File: src/rtl/sample_streamer_if.sv
// ---------------------------------------------------------------------------
// sample_streamer_if
// Bundles the control handshake, data-memory read port and serial DAC pins
// of sample_streamer.
//   start      : single-cycle request to stream a buffer
//   base_addr  : word address of the first buffer word (sampled on accept)
//   length     : number of 32-bit words to stream (sampled on accept)
//   busy/done  : activity level and one-cycle completion pulse
//   mem_rd     : data-memory read strobe, mem_addr valid while high
//   mem_rdata  : read data, valid exactly one cycle after mem_rd
//   sclk/lrclk/sdata : serial bit clock, channel select (0=L,1=R), data MSB first
// Modports: slave = the streamer, master = the controller/memory side.
// ---------------------------------------------------------------------------
interface sample_streamer_if #(
  parameter int LEN_W = 16
);
  logic             start;
  logic [31:0]      base_addr;
  logic [LEN_W-1:0] length;
  logic             busy;
  logic             done;
  logic             mem_rd;
  logic [31:0]      mem_addr;
  logic [31:0]      mem_rdata;
  logic             sclk;
  logic             lrclk;
  logic             sdata;

  modport slave (
    input  start, base_addr, length, mem_rdata,
    output busy, done, mem_rd, mem_addr, sclk, lrclk, sdata
  );

  modport master (
    output start, base_addr, length, mem_rdata,
    input  busy, done, mem_rd, mem_addr, sclk, lrclk, sdata
  );
endinterface

File: src/rtl/sample_streamer.sv
// ---------------------------------------------------------------------------
// sample_streamer
// Reads a buffer of processed stereo samples (left in [31:16], right in
// [15:0]) from data memory and shifts it out to a DAC as a continuous serial
// stream: 32 bit periods per word, left half with lrclk=0, right half with
// lrclk=1. The next word is prefetched into a holding register while the
// current one shifts, so consecutive words follow with no gap bit.
// Ports:
//   clk  : system clock, rising edge
//   rst  : asynchronous active-low reset
//   bus  : sample_streamer_if.slave (handshake, memory port, serial pins)
// Parameters:
//   CLK_DIV : clk cycles per sclk half-period (2..255)
//   LEN_W   : width of the word-count port and counter
// ---------------------------------------------------------------------------
module sample_streamer #(
  parameter int CLK_DIV = 4,
  parameter int LEN_W   = 16
) (
  input  logic                clk,
  input  logic                rst,
  sample_streamer_if.slave    bus
);

  typedef enum logic [2:0] {
    IDLE,
    FETCH,
    LOAD,
    STREAM,
    FINISH
  } state_t;

  // Bit-period divider: sclk low while the count is below CLK_DIV, high above.
  localparam logic [8:0]       DIV_HALF = 9'(CLK_DIV - 1);
  localparam logic [8:0]       DIV_LAST = 9'(2 * CLK_DIV - 1);
  localparam logic [LEN_W-1:0] ONE_W    = LEN_W'(1);

  state_t           r_state;
  logic             r_busy;
  logic             r_done;
  logic             r_mem_rd;
  logic [31:0]      r_mem_addr;
  logic [31:0]      r_next_addr;   // address of the next word still to fetch
  logic [LEN_W-1:0] r_words_left;  // words not yet fetched
  logic [31:0]      r_shift;       // bit 31 drives sdata
  logic [31:0]      r_hold;
  logic             r_hold_valid;
  logic             r_cap;         // prefetch data arrives this cycle
  logic [8:0]       r_div_cnt;
  logic [4:0]       r_bit_cnt;
  logic             r_sclk;
  logic             r_lrclk;

  logic w_prefetch;
  logic w_period_end;

  // A prefetch is started only when nothing is held or in flight and the
  // buffer still has unfetched words, so reads never run past the end.
  assign w_prefetch   = !r_hold_valid && !r_mem_rd && !r_cap && (r_words_left != '0);
  assign w_period_end = (r_div_cnt == DIV_LAST);

  assign bus.busy     = r_busy;
  assign bus.done     = r_done;
  assign bus.mem_rd   = r_mem_rd;
  assign bus.mem_addr = r_mem_addr;
  assign bus.sclk     = r_sclk;
  assign bus.lrclk    = r_lrclk;
  assign bus.sdata    = r_shift[31];

  // NOTE: every register here is assigned with <= so all updates in a cycle
  // see the same pre-edge values; the word-end branch is written after the
  // prefetch logic so its r_hold_valid clear takes precedence.
  always_ff @(posedge clk or negedge rst) begin
    if (!rst) begin
      r_state      <= IDLE;
      r_busy       <= 1'b0;
      r_done       <= 1'b0;
      r_mem_rd     <= 1'b0;
      r_mem_addr   <= '0;
      r_next_addr  <= '0;
      r_words_left <= '0;
      r_shift      <= '0;
      r_hold       <= '0;
      r_hold_valid <= 1'b0;
      r_cap        <= 1'b0;
      r_div_cnt    <= '0;
      r_bit_cnt    <= '0;
      r_sclk       <= 1'b0;
      r_lrclk      <= 1'b0;
    end else begin
      case (r_state)
        IDLE: begin
          r_done <= 1'b0;
          if (bus.start) begin
            if (bus.length == '0) begin
              r_state <= FINISH;
              r_done  <= 1'b1;
            end else begin
              r_state      <= FETCH;
              r_busy       <= 1'b1;
              r_mem_rd     <= 1'b1;
              r_mem_addr   <= bus.base_addr;
              r_next_addr  <= bus.base_addr + 32'd1;
              r_words_left <= bus.length - ONE_W;
            end
          end
        end

        FETCH: begin
          r_mem_rd <= 1'b0;
          r_state  <= LOAD;
        end

        LOAD: begin
          r_shift   <= bus.mem_rdata;
          r_lrclk   <= 1'b0;
          r_sclk    <= 1'b0;
          r_div_cnt <= '0;
          r_bit_cnt <= '0;
          r_state   <= STREAM;
        end

        STREAM: begin
          // Prefetch pipeline: strobe for one cycle, capture the cycle after.
          if (r_mem_rd) begin
            r_mem_rd <= 1'b0;
            r_cap    <= 1'b1;
          end else if (w_prefetch) begin
            r_mem_rd     <= 1'b1;
            r_mem_addr   <= r_next_addr;
            r_next_addr  <= r_next_addr + 32'd1;
            r_words_left <= r_words_left - ONE_W;
          end
          if (r_cap) begin
            r_hold       <= bus.mem_rdata;
            r_hold_valid <= 1'b1;
            r_cap        <= 1'b0;
          end

          // Bit timing: data and lrclk only move on the falling sclk edge.
          if (r_div_cnt == DIV_HALF) begin
            r_sclk <= 1'b1;
          end
          if (w_period_end) begin
            r_div_cnt <= '0;
            r_sclk    <= 1'b0;
            if (r_bit_cnt == 5'd31) begin
              if (r_hold_valid) begin
                r_shift      <= r_hold;
                r_lrclk      <= 1'b0;
                r_bit_cnt    <= '0;
                r_hold_valid <= 1'b0;
              end else begin
                r_state <= FINISH;
                r_busy  <= 1'b0;
                r_done  <= 1'b1;
                r_shift <= '0;
                r_lrclk <= 1'b0;
              end
            end else begin
              r_bit_cnt <= r_bit_cnt + 5'd1;
              r_shift   <= {r_shift[30:0], 1'b0};
              if (r_bit_cnt == 5'd15) begin
                r_lrclk <= 1'b1;
              end
            end
          end else begin
            r_div_cnt <= r_div_cnt + 9'd1;
          end
        end

        FINISH: begin
          r_done  <= 1'b0;
          r_state <= IDLE;
        end

        default: r_state <= IDLE;
      endcase
    end
  end

endmodule

File: src/flat_wrapper.sv
// flat-port wrapper written by rule: the top's interface ports become plain ports
module sample_streamer_flat 
#(
  parameter int CLK_DIV = 4,
  parameter int LEN_W   = 16
)
  (clk, rst, bus_start, bus_base_addr, bus_length, bus_mem_rdata, bus_busy, bus_done, bus_mem_rd, bus_mem_addr, bus_sclk, bus_lrclk, bus_sdata);
  sample_streamer_if #(.LEN_W(LEN_W)) bus_i ();
  input  logic clk;
  input  logic rst;
  input wire logic [$bits(bus_i.start)-1:0] bus_start;
  input wire logic [$bits(bus_i.base_addr)-1:0] bus_base_addr;
  input wire logic [$bits(bus_i.length)-1:0] bus_length;
  input wire logic [$bits(bus_i.mem_rdata)-1:0] bus_mem_rdata;
  output wire logic [$bits(bus_i.busy)-1:0] bus_busy;
  output wire logic [$bits(bus_i.done)-1:0] bus_done;
  output wire logic [$bits(bus_i.mem_rd)-1:0] bus_mem_rd;
  output wire logic [$bits(bus_i.mem_addr)-1:0] bus_mem_addr;
  output wire logic [$bits(bus_i.sclk)-1:0] bus_sclk;
  output wire logic [$bits(bus_i.lrclk)-1:0] bus_lrclk;
  output wire logic [$bits(bus_i.sdata)-1:0] bus_sdata;
  assign bus_i.start = bus_start;
  assign bus_i.base_addr = bus_base_addr;
  assign bus_i.length = bus_length;
  assign bus_i.mem_rdata = bus_mem_rdata;
  assign bus_busy = bus_i.busy;
  assign bus_done = bus_i.done;
  assign bus_mem_rd = bus_i.mem_rd;
  assign bus_mem_addr = bus_i.mem_addr;
  assign bus_sclk = bus_i.sclk;
  assign bus_lrclk = bus_i.lrclk;
  assign bus_sdata = bus_i.sdata;
  sample_streamer #(.CLK_DIV(CLK_DIV), .LEN_W(LEN_W)) u_core (.clk(clk), .rst(rst), .bus(bus_i));
endmodule
File: config.mk
export PLATFORM = asap7
export DESIGN_NAME = sample_streamer_flat
export DESIGN_NICKNAME = d
export VERILOG_FILES = /design/src/rtl/sample_streamer_if.sv /design/src/rtl/sample_streamer.sv /design/src/flat_wrapper.sv
export SDC_FILE = /design/constraint.sdc
export NUM_CORES = 1
export LEC_CHECK = 0
export ABC_AREA = 1
export ABC_CLOCK_PERIOD_IN_PS = 327
export BUFFER_PORTS_ARGS = -buffer_cell BUFx2_ASAP7_75t_R
export CAP_MARGIN = 5
export CORE_MARGIN = 1
export CORE_UTILIZATION = 51
export CORNER = BC
export CTS_BUF_LIST = BUFx2_ASAP7_75t_R BUFx4_ASAP7_75t_R BUFx8_ASAP7_75t_R
export CTS_CLUSTER_SIZE = 16
export DETAILED_ROUTE_END_ITERATION = 7
export PLACE_DENSITY = 0.73
export SYNTH_ARGS = -nofsm -noshare
export SYNTH_HDL_FRONTEND = slang
export SYNTH_SLANG_ARGS = --single-unit
File: constraint.sdc
# times in ps, capacitances in fF
create_clock -name clk -period 327 [get_ports clk]
set_input_delay 0 -clock clk [delete_from_list [all_inputs] [get_ports clk]]
set_output_delay 0 -clock clk [all_outputs]
set_load 10 [all_outputs]
; Word level (Yosys, flattened, before mapping)
; Cells that the tools add are included.
[word_totals]
regBits = 168
inputBits = 83
output_inout_bits = 38
elab_cells = 121
[classes]
add_sub_neg = 6
eq_ne = 18
mux = 59
n_reduce_logical = 23
[ops]
columns = operator, n
row1 = $mux W32, 11
row2 = $pmux W32 S2, 3
row3 = $add A32 B1 Y32 const B, 2
row4 = $mux W16, 4
row5 = $pmux W16 S2, 1
row6 = $sub A16 B1 Y16 const B, 2
row7 = $mux W1, 23
row8 = $pmux W9 S2, 1
row9 = $logic_not A16 Y1, 1
row10 = $reduce_bool A16 Y1, 1
row11 = $mux W3, 5
row12 = $mux W5, 3
row13 = $pmux W3 S4, 1
row14 = $pmux W5 S2, 1
row15 = $add A9 B1 Y9 const B, 1
row16 = $eq A9 B2 Y1 const B, 1
row17 = $eq A9 B3 Y1 const B, 1
row18 = $mux W9, 1
row19 = $reduce_and A3 Y1, 3
row20 = $ne A2 B2 Y1 const B, 4
row21 = $reduce_and A4 Y1, 2
row22 = $eq A3 B2 Y1 const B, 2
row23 = $ne A2 B1 Y1 const B, 3
row24 = $ne A3 B1 Y1 const B, 2
row25 = 16 further kinds, 27

; Depth between registers and ports, before layout
; Gate-level depths: netlist of run 1.
[logic_depth]
ltp_word = 7
ltp_mapped = 14
mapped_depth_nobuf = 11

; Worst setup path before layout of run 1
; No wires, ideal clock.
[synth_timing]
kind = register to register
startpoint = register u_core.r_state[1]
endpoint = register u_core.r_next_addr[10]
setup_time_ps = 14.8
arrival_ps = 253.4
required_ps = 312.2
slack_ps = 58.8
path_stages_with_launch = 11
period_less_slack_ps = 268.2
path_cell_list = DFFASRHQNx1 > BUFx3 > NOR2x2 > BUFx4f > NAND3x1 > NAND2x1 > NOR2x1 > NAND2x1 > NOR3x1 > XOR2x2 > AO21x1
[synth_via]
elab_chain_len = 3
word_cells_on_any_way = 9
cone_classes = 5 x eq/ne / 1 x mux / 3 x reduce/logical
[synth_lines]
columns = item, line_no
row1 = "start, declared", sample_streamer.sv:38  ; state_t r_state;
row2 = "start signal, assigned", sample_streamer.sv:75  ; r_state <= IDLE;
row3 = "start signal, assigned", sample_streamer.sv:96  ; r_state <= FINISH;
row4 = "start signal, assigned", sample_streamer.sv:99  ; r_state <= FETCH;
row5 = $eq A3 B2 Y1 or $logic_not A3 Y1 (tied branches), sample_streamer.sv:91  ; case (r_state)
row6 = "$ne A2 B2 Y1 (no line), or another cell as far along", -
row7 = $reduce_and A5 Y1 (no line), -
row8 = "end signal, assigned", sample_streamer.sv:103  ; r_next_addr <= bus.base_addr + 32'd1;
row9 = "end signal, assigned", sample_streamer.sv:131  ; r_next_addr <= r_next_addr + 32'd1;
row10 = "end, declared", sample_streamer.sv:43  ; logic [31:0] r_next_addr;
; Several ways; a longest one is shown, not always the timed one.
; A chain may end at the register's enable or synchronous reset.

; Worst setup path in the final report of run 1
[layout_timing]
startpoint = register u_core.r_state[2]
endpoint = register u_core.r_next_addr[19]
; Same word-level chain as after synthesis.

==> results.json, run 1 <==
{
  "endpoint": "u_core.r_next_addr[19]$_DFFE_PN0P_",
  "rrSetupSlack_ps": -14,
  "initial_core_util": 0.5178,
  "timing.final.crit_share": 1.043,
  "netlist_instances": 1394,
  "drc": 0,
  "grt_use_total": 0.1195,
  "fmax_mhz": 2931,
  "design_area_um2": 222.9,
  "violations": "negative setup slack",
  "placed_cell_area_um2": 194.1,
  "reg2regPathDepth": 11,
  "wirelength_mm": 4.162,
  "path_common_cell": "NAND2x1",
  "finalWeightedCongestion": 0.6073,
  "final_core_util": 0.6554,
  "worstPathCellList": "BUFx6f > NAND3x1 > NAND2x1 > NAND2x1 > NOR2x1 > NAND2x1 > NOR2x2 > NAND3x1 > BUFx2 > NAND2x1 > AOI21x1",
  "cts_sinks": 168,
  "numCtsBuffers": 17,
  "outcome": "complete, but fails checks",
  "fp.coreArea_um2": 340.1,
  "worst_pin_slew_ps": 273.7,
  "use_m2": 0.2714,
  "grt-ovfl-total": 0,
  "clk_latency_ps": 63,
  "startpoint": "u_core.r_state[2]$_DFFE_PN0P_",
  "ys_seq_elements": 168,
  "numPortBuffers": 120,
  "fillers": 1699,
  "end_kind": "flop",
  "routedWlPerCell_um": 1.985,
  "setup_viol": 9,
  "die_area_um2": 423.6,
  "grt_max_degree": 99,
  "maxCapViolCount": 0,
  "final_cell_mix": "411 x BUFx2, 249 x NAND2x1, 179 x INVx1",
  "p_per_area_nw_per_um2": 6069,
  "grt_pass1_vias": 13380,
  "layout.nets": 2031,
  "num_antenna_cells": 0,
  "cts_tree": "done",
  "clockBufferDepth": 2,
  "netlist_area_um2": 176.1,
  "crit_buf_inv": 2,
  "yosysUniqueCellTypes": 28,
  "place_inst": 1768,
  "fin_ws_ps": -14.14,
  "rr_startpoint": "u_core.r_state[2]$_DFFE_PN0P_",
  "required_ps": 375,
  "worstSetupStartpointType": "flop",
  "dpl_worst_slack_ps": 6.437,
  "grtUsagem3": 0.2563,
  "antenna_left": 0,
  "synth-seq-area-share": 0.3617,
  "m4_usage": 0.02322,
  "grt.busiest_layer": "M2",
  "areaGrowthSynthToFinish_pct": 26.58,
  "layout.cells.non_filler": 2097,
  "firstDrtPassIters": 4,
  "vias": 14240,
  "max_slew_margin": 0.1446,
  "die_h_um": 20.58,
  "critPathSlowestCell": "DFFASRHQNx1",
  "yosys_most_used_dff": "DFFASRHQNx1",
  "viasPerCell": 6.793,
  "h-tree-depth": 4,
  "async_flop_share": 1.000,
  "syn_area_per_cell_um2": 0.1263,
  "r2r_end": "u_core.r_next_addr[19]$_DFFE_PN0P_",
  "layout_commonest_cell": "BUFx2",
  "max_stage_delay_ps": 61,
  "grt_first_pass_wirelength_mm": 6.638,
  "die_w_um": 20.58,
  "finalHoldViolCount": 0,
  "irDropWorstVdd_uv": 2938,
  "finClkSkew_ps": 5.665,
  "fin_tns_setup_ps": -45.02,
  "path_delay_family": "simple AND/OR/NAND/NOR gates",
  "clkSlewWorstSetupHoldPaths_ps": 19,
  "num_io_pins": 121,
  "drv_slew": 0,
  "dp_hpwl_mm": 2.738,
  "cp_max_fo": 47,
  "row_count": 68,
  "fin_crit_ps": 341.1,
  "root_buffer": "BUFx4",
  "critical_path_class": "reg2reg",
  "hp-class": "in2async",
  "rsz0062_at_grt": "yes",
  "leakage_nw": 128.1,
  "ys_warn_count": 1,
  "final_layout_size_suffix_gt1_frac": 0.3044,
  "arrival_ps": 389,
  "whs_ps": 1.164,
  "crit_cells": 11,
  "drt_iter0_drc": 278,
  "finalPower_mw": 1.353
}
[state kept, by name, indices dropped and copies added (netlist names)]
name                 flops
u_core.bus.mem_addr     32
u_core.bus.sclk          1
u_core.r_next_addr      32
u_core.r_hold_valid      1
u_core.r_div_cnt         9
u_core.bus.busy          1
u_core.r_cap             1
u_core.r_shift          32
u_core.r_words_left     16
u_core.r_bit_cnt         5
u_core.r_state           3
u_core.bus.done          1
u_core.bus.lrclk         1
u_core.r_hold           32
u_core.bus.mem_rd        1
[worst min-delay path by stage]
stage	depth (start not counted)	to	startpoint	slack, ps
5_1_grt	7	u_core.bus.mem_addr[19]$_DFFE_PN0P_	bus_base_addr[19]	0.2
3_5_place_dp	2	u_core.r_hold[0]$_DFFE_PN0P_	bus_mem_rdata[0]	16
3_3_place_gp	2	u_core.r_hold[0]$_DFFE_PN0P_	bus_mem_rdata[0]	16
2_1_floorplan	0	u_core.bus.busy$_DFFE_PN0P_	rst	-17
4_1_cts	7	u_core.bus.mem_addr[10]$_DFFE_PN0P_	bus_base_addr[10]	0.05
6_report	6	u_core.r_next_addr[21]$_DFFE_PN0P_	rst	1
[layer usage]
metal | vias to the layer above | wire, um | share of wire
M1 | 5408 | - | -
M2 | 7809 | 1456 | 0.35
M3 | 906 | 2185 | 0.52
M4 | 117 | 404 | 0.097
M5 | 2 | 111 | 0.027
M6 | 2 | 0 | 0
M7 | - | 4 | 0.00096
[logic make-up (layout without fill, tap and decap cells)]
kind of cell | Yosys count | count (layout) | share of synthesized area
buffers and inverters | 256 | 656 | 0.07742
flip-flops | 168 | 168 | 0.3617
AO/OA/AOI/OAI | 305 | 305 | 0.1803
other | 1 | 168 | 0.0002484
XOR/XNOR | 15 | 15 | 0.01366
AND/OR/NAND/NOR | 649 | 649 | 0.3666
[where the power goes]
group	total [mW]	internal, mW	switching [mW]
registers	0.573	0.564	0.00911
clock network	0.598	0.277	0.321
logic	0.182	0.0959	0.0861
total	1.35	0.936	0.416
[cells in the mapped netlist (all sizes together), types with 21 or more instances]
library cell	n	area share
AND2	56	0.028
AND3	21	0.010
AO21	149	0.074
AO22	21	0.016
AOI21	24	0.016
BUF	76	0.033
DFFASRHQN	168	0.36
INV	180	0.045
NAND2	261	0.13
NAND3	89	0.081
NOR2	182	0.091
OAI21	70	0.046
[worst reg2reg max path, stage by stage, from the launching register on]
cell and delay [ps]:
DFFASRHQNx1 61, BUFx6f 30, NAND3x1 99, NAND2x1 18, NAND2x1 23, NOR2x1 18, NAND2x1 16, NOR2x2 19
NAND3x1 15, BUFx2 16, NAND2x1 7, AOI21x1 9
[layout make-up]
type | count | area (um2) | share of cell area
Tie cell | 168 | 7.348 | 0.03297
Tap cell | 136 | 3.966 | 0.01779
Inverter | 180 | 7.888 | 0.03539
Timing Repair Buffer | 444 | 34.51 | 0.1548
Clock buffer | 20 | 3.222 | 0.01446
Clock inverter | 12 | 1.750 | 0.007850
Multi-Input combinational cell | 969 | 100.5 | 0.4510
Sequential cell | 168 | 63.69 | 0.2857
[repair_timing]
action,4_1_cts,5_1_grt
setup buffers,0,6
hold buffers,288,2
setup endpoints to repair,0,28
endpoints found under the hold margin,213,3
gates resized for setup,0,22
(Power assumes the default switching activity.)
==> run 2: changes to the inputs <==
- ABC_CLOCK_PERIOD_IN_PS: 327 -> 424
- clock period: 327 -> 424 ps (I/O delays scaled with it)
==> results.json, run 2 (synthesis gave the netlist of run 1 again) <==
{
  "leakage_nw": 122.6,
  "grt_pass1_vias": 13350,
  "worstPathCellList": "BUFx6f > NAND3x1 > NAND2x1 > NAND2x1 > NOR2x1 > NAND2x1 > NOR2x1 > NAND3x1 > BUFx2 > NAND2x1 > BUFx2 > AOI21x1",
  "grt_max_degree": 67,
  "die_area_um2": 423.6,
  "clk_latency_ps": 62,
  "finalWeightedCongestion": 0.5994,
  "cts_tree": "done",
  "worst_pin_slew_ps": 235.8,
  "dp_hpwl_mm": 2.710,
  "grt_first_pass_wirelength_mm": 6.598,
  "num_antenna_cells": 0,
  "setup_viol": 0,
  "pwr-share-clk": 0.443,
  "rr_startpoint": "u_core.r_state[2]$_DFFE_PN0P_",
  "fillers": 1726,
  "numPortBuffers": 120,
  "numCtsBuffers": 17,
  "die_h_um": 20.58,
  "antenna_left": 0,
  "viasPerCell": 6.723,
  "finalHoldViolCount": 0,
  "irDropWorstVdd_uv": 3173,
  "maxCapViolCount": 0,
  "fmax_mhz": 2821,
  "clockBufferDepth": 2,
  "dpl_worst_slack_ps": 104.9,
  "arrival_ps": 400,
  "hold_path_end": "u_core.r_next_addr[1]$_DFFE_PN0P_",
  "internal_power_mw": 0.7124,
  "required_ps": 470,
  "fin_crit_ps": 354.5,
  "initial_core_util": 0.5178,
  "placed_cell_area_um2": 193.3,
  "layout.nets": 2019,
  "drv_slew": 0,
  "outcome": "finished, final reports clean",
  "timing.final.crit_share": 0.8361,
  "fp.coreArea_um2": 340.1,
  "row_count": 68,
  "drt_iter0_drc": 292,
  "p_switching_mw": 0.3304,
  "r2r_end": "u_core.r_next_addr[19]$_DFFE_PN0P_",
  "firstDrtPassIters": 6,
  "combPwrFrac": 0.134,
  "fin_ws_ps": 69.49,
  "drc": 0,
  "final_cell_mix": "407 x BUFx2, 258 x NAND2x1, 179 x NOR2x1, 179 x INVx1",
  "cts_sinks": 168,
  "max_stage_delay_ps": 58,
  "post-cts-setup-buffers": 0,
  "crit_buf_inv": 3,
  "end_kind": "flop",
  "path_common_cell": "NAND2x1",
  "multi_input_area_um2": 98.84,
  "critical_path_class": "reg2reg",
  "p_sw_frac": 0.3168,
  "root_buffer": "BUFx4",
  "finClkSkew_ps": 5.187,
  "hp-class": "in2reg",
  "clkSlewWorstSetupHoldPaths_ps": 18,
  "max_slew_margin": 0.2633,
  "die_w_um": 20.58,
  "whs_ps": 1.212,
  "layout_commonest_cell": "BUFx2",
  "h-tree-depth": 4,
  "design_area_um2": 219.6,
  "grt-ovfl-total": 0,
  "rrSetupSlack_ps": 69,
  "worstSetupStartpointType": "flop",
  "path_delay_family": "simple AND/OR/NAND/NOR gates",
  "p_seq_frac": 0.423,
  "rsz0062_at_grt": "no",
  "wirelength_mm": 4.071,
  "vias": 14010,
  "critPathSlowestCell": "DFFASRHQNx1",
  "hold_depth": 7,
  "reg2regPathDepth": 12,
  "grt_use_total": 0.1182,
  "routedWlPerCell_um": 1.953,
  "final_layout_size_suffix_gt1_frac": 0.2900,
  "fin_tns_setup_ps": 0,
  "num_io_pins": 121,
  "worstHoldStart": "bus_base_addr[1]",
  "cp_max_fo": 66,
  "seq_area_um2": 63.69,
  "p_per_area_nw_per_um2": 4749,
  "finalPower_mw": 1.043,
  "areaGrowthSynthToFinish_pct": 24.73
}
## run 2: changes by cell type in the layout (fill, tap and decap cells not counted), sizes merged
cell	change
INV	-1
BUF	-14
CKINVDC	+2
## run 2: repair_timing
action,4_1_cts,5_1_grt
endpoints found under the hold margin,214,0
hold buffers,287,0
gates resized for setup,0,0
## run 2: final cells by class
cell class	instances	share of cell area
Clock inverter	13	0.01102
Timing Repair Buffer	432	0.1480
Sequential cell	168	0.2900
Clock buffer	18	0.01354
Multi-Input combinational cell	969	0.4500
Tap cell	136	0.01806
Inverter	180	0.03591
Tie cell	168	0.03346
## run 2: power groups by stage
stage | Combinational, mW | Clock (mW) | Sequential (mW)
2_1_floorplan | 0.0443 | 0 | 0.451
3_3_place_gp | 0.0849 | 0 | 0.452
3_5_place_dp | 0.0851 | 0 | 0.452
4_1_cts | 0.137 | 0.468 | 0.441
5_1_grt | 0.147 | 0.483 | 0.442
6_report | 0.139 | 0.462 | 0.441
## run 2: worst min-delay path, stage by stage
cell and delay (ps):
BUFx2 10, BUFx2 14, OAI21x1 6, NAND2x1 7, NAND2x1 11, AO21x1 18, OA21x2 11
## run 2: worst max-delay path by stage
stage	from	end	slack, ps	cells after the start
floorplan	u_core.r_state[1]$_DFFE_PN0P_	u_core.r_next_addr[10]$_DFFE_PN0P_	156	10
global placement	u_core.r_state[1]$_DFFE_PN0P_	u_core.r_next_addr[10]$_DFFE_PN0P_	110	10
detailed placement	u_core.r_state[1]$_DFFE_PN0P_	u_core.r_next_addr[10]$_DFFE_PN0P_	105	9
CTS	u_core.r_state[1]$_DFFE_PN0P_	u_core.r_next_addr[19]$_DFFE_PN0P_	84	15
global route	u_core.r_state[1]$_DFFE_PN0P_	u_core.r_next_addr[19]$_DFFE_PN0P_	64	15
finish	u_core.r_state[2]$_DFFE_PN0P_	u_core.r_next_addr[19]$_DFFE_PN0P_	69	12
## run 2: through the flow
| step | cells | utilization |
|---|---|---|
| floorplan | 1561 | - |
| global placement | 1766 | 0.5685 |
| CTS | 2084 | 0.6459 |
| finish | 2084 | 0.6459 |
| global route | 2084 | 0.6459 |
| detailed placement | 1766 | 0.5685 |
## run 2: routing by layer
metal  vias up  wire length, um  track usage  share of wire
M6           0                0            0              0
M5           0              106      0.02610          0.026
M3         931             2157       0.2575           0.53
M2        7578             1411       0.2645           0.35
M7           -                0            0              0
M4         112              396      0.02486          0.097
M1        5390                -            -              -
==> run 3: changes to the inputs <==
- ABC_AREA: 1 -> 0
- ABC_CLOCK_PERIOD_IN_PS: 424 -> 340
- clock period: 424 -> 340 ps (I/O delays scaled with it)
==> results.json, run 3 <==
{
  "outcome": "finished, final reports clean",
  "arrival_ps": 371,
  "finalWeightedCongestion": 0.5668,
  "grt_pass1_vias": 11700,
  "worstSetupStartpointType": "flop",
  "grt_first_pass_wirelength_mm": 5.727,
  "yosysTopAreaCell": "DFFASRHQNx1",
  "drv_slew": 0,
  "numPortBuffers": 120,
  "rsz0062_at_grt": "no",
  "finalPower_mw": 4.149,
  "cts_sinks": 168,
  "setup_viol": 0,
  "final_cell_mix": "404 x BUFx2, 168 x DFFASRHQNx1, 168 x TIEHIx1",
  "firstDrtPassIters": 5,
  "clockBufferDepth": 2,
  "async_flop_share": 1.000,
  "drt_iter0_drc": 320,
  "critical_path_class": "reg2reg",
  "routedWlPerCell_um": 2.020,
  "grt_use_total": 0.1200,
  "p_per_area_nw_per_um2": 21420,
  "end_kind": "flop",
  "synth-seq-area-share": 0.4244,
  "fin_ws_ps": 15.77,
  "maxCapViolCount": 0,
  "netlist_instances": 1073,
  "root_buffer": "BUFx4",
  "finalHoldViolCount": 0,
  "clk_latency_ps": 62,
  "die_w_um": 19.15,
  "m3_length_mm": 1.784,
  "drc": 0,
  "final_layout_size_suffix_gt1_frac": 0.4307,
  "numCtsBuffers": 17,
  "yosysMostFrequentCell": "DFFASRHQNx1",
  "h-tree-depth": 4,
  "viasPerCell": 7.066,
  "layout.nets": 1707,
  "fin_tns_setup_ps": 0,
  "timing.final.crit_share": 0.9536,
  "dpl_worst_slack_ps": 27.37,
  "finClkSkew_ps": 5.804,
  "yosysUniqueCellTypes": 45,
  "ys_seq_elements": 168,
  "netlist_area_um2": 150.1,
  "initial_core_util": 0.5154,
  "syn_area_per_cell_um2": 0.1399,
  "grt_max_degree": 66,
  "die_area_um2": 366.8,
  "num_io_pins": 121,
  "route.m4.wl_um": 416,
  "fin_crit_ps": 324.2,
  "clkSlewWorstSetupHoldPaths_ps": 15,
  "grt-ovfl-total": 0,
  "row_count": 63,
  "num_antenna_cells": 0,
  "fp.coreArea_um2": 291.2,
  "worst_pin_slew_ps": 171.7,
  "synth_common_cells": "168 x DFFASRHQNx1, 117 x AO21x1, 100 x INVx1",
  "layout_commonest_cell": "BUFx2",
  "irDropWorstVdd_uv": 7862,
  "dp_hpwl_mm": 2.291,
  "areaGrowthSynthToFinish_pct": 29.04,
  "ys_warn_count": 1,
  "wl_m2_mm": 1.275,
  "fmax_mhz": 3084,
  "synth_top_area_frac": 0.4244,
  "vias": 12460,
  "post-cts-setup-buffers": 0,
  "cp_max_fo": 57,
  "max_slew_margin": 0.4636,
  "wirelength_mm": 3.562,
  "hp-class": "in2reg",
  "die_h_um": 19.15,
  "cts_tree": "done",
  "synth.top_cells.by_area": "DFFASRHQNx1 42%, AO21x1 6.8%, NOR2x1 5.4%",
  "antenna_left": 0,
  "leakage_nw": 103.9,
  "required_ps": 387,
  "yosys_most_used_dff": "DFFASRHQNx1"
}
[run 3: changes by cell type after synthesis, sizes merged, moves of 11 or more]
cell	change
NAND2	-184
OA21	+57
XNOR2	+22
AOI21	+21
OR3	+41
AO22	-14
NAND3	-85
AOI22	-13
OR4	+11
OAI21	-37
INV	-79
OA222	+31
NOR2	-90
AO21	-32
[run 3: worst paths after layout]
path | from | to | slack (ps) | depth (start not counted)
max in group asynchronous | rst | u_core.r_words_left[6]$_DFFE_PN0P_ | 292 | 5
max | u_core.r_state[1]$_DFFE_PN0P_ | u_core.r_words_left[10]$_DFFE_PN0P_ | 16 | 11
min | bus_base_addr[17] | u_core.r_next_addr[18]$_DFFE_PN0P_ | 4 | 6
max reg2reg | u_core.r_state[1]$_DFFE_PN0P_ | u_core.r_words_left[10]$_DFFE_PN0P_ | 16 | 11
min reg2reg | u_core.bus.mem_addr[3]$_DFFE_PN0P_ | u_core.bus.mem_addr[3]$_DFFE_PN0P_ | 38 | 1
min in group asynchronous | rst | u_core.r_shift[19]$_DFFE_PN0P_ | 8 | 5
[run 3: timing repair]
item	CTS	global route
hold buffers	284	1
resized for setup	0	1
setup endpoints to repair	0	11
hold endpoints to repair	193	1
[run 3: report_power, final]
group	internal (mW)	switching, mW	total [mW]
combinational	1.04	1.04	2.08
sequential	1.20	0.269	1.47
clock	0.277	0.318	0.594
total	2.52	1.63	4.15
[run 3: kinds of logic after synthesis]
kind of cell	after synthesis	share of synthesized area
simple gates	364	0.2221
compound gates	338	0.2541
buf+inv	171	0.06597
flops	168	0.4244
xor+xnor	31	0.03323
other cells	1	0.0002915
[run 3: per-stage QoR]
stage                     hold slack, ps  utilization  instance area (um2)  cells
after floorplan                   -16.90            -                157.4   1240
after global placement             16.21       0.5757                167.6   1446
after detailed placement           16.17       0.5757                167.6   1446
after CTS                         0.2074       0.6646                193.5   1762
after global routing              0.2399       0.6651                193.7   1763
final                              3.502       0.6651                193.7   1763
[run 3: layer usage]
metal,global-route usage,up-vias,share of wire
M4,0.03289,96,0.12
M2,0.2841,6818,0.36
M1,-,4650,-
M3,0.2452,894,0.50
M5,0.02499,0,0.024
M7,0,-,0
M6,0,0,0
[run 3: cell type report]
| type | instances | area [um2] |
|---|---|---|
| inverters | 101 | 4.432 |
| tie cells | 168 | 7.348 |
| multi-input cells | 733 | 76.57 |
| repair buffers | 435 | 32.75 |
| fillers | 1450 | 97.53 |
| flip-flops and latches | 168 | 63.69 |
| well taps | 126 | 3.674 |
| clock inverters | 13 | 1.939 |
| clock buffers | 19 | 3.251 |
[run 3: critical path: stages (launching register included)]
cell	delay, ps
DFFASRHQNx1	59
NOR2x1	31
BUFx3	27
AND2x2	21
BUFx6f	20
AND3x1	27
AO21x1	18
AND2x2	19
AO221x1	20
BUFx2	14
AOI22x1	10
BUFx2	15
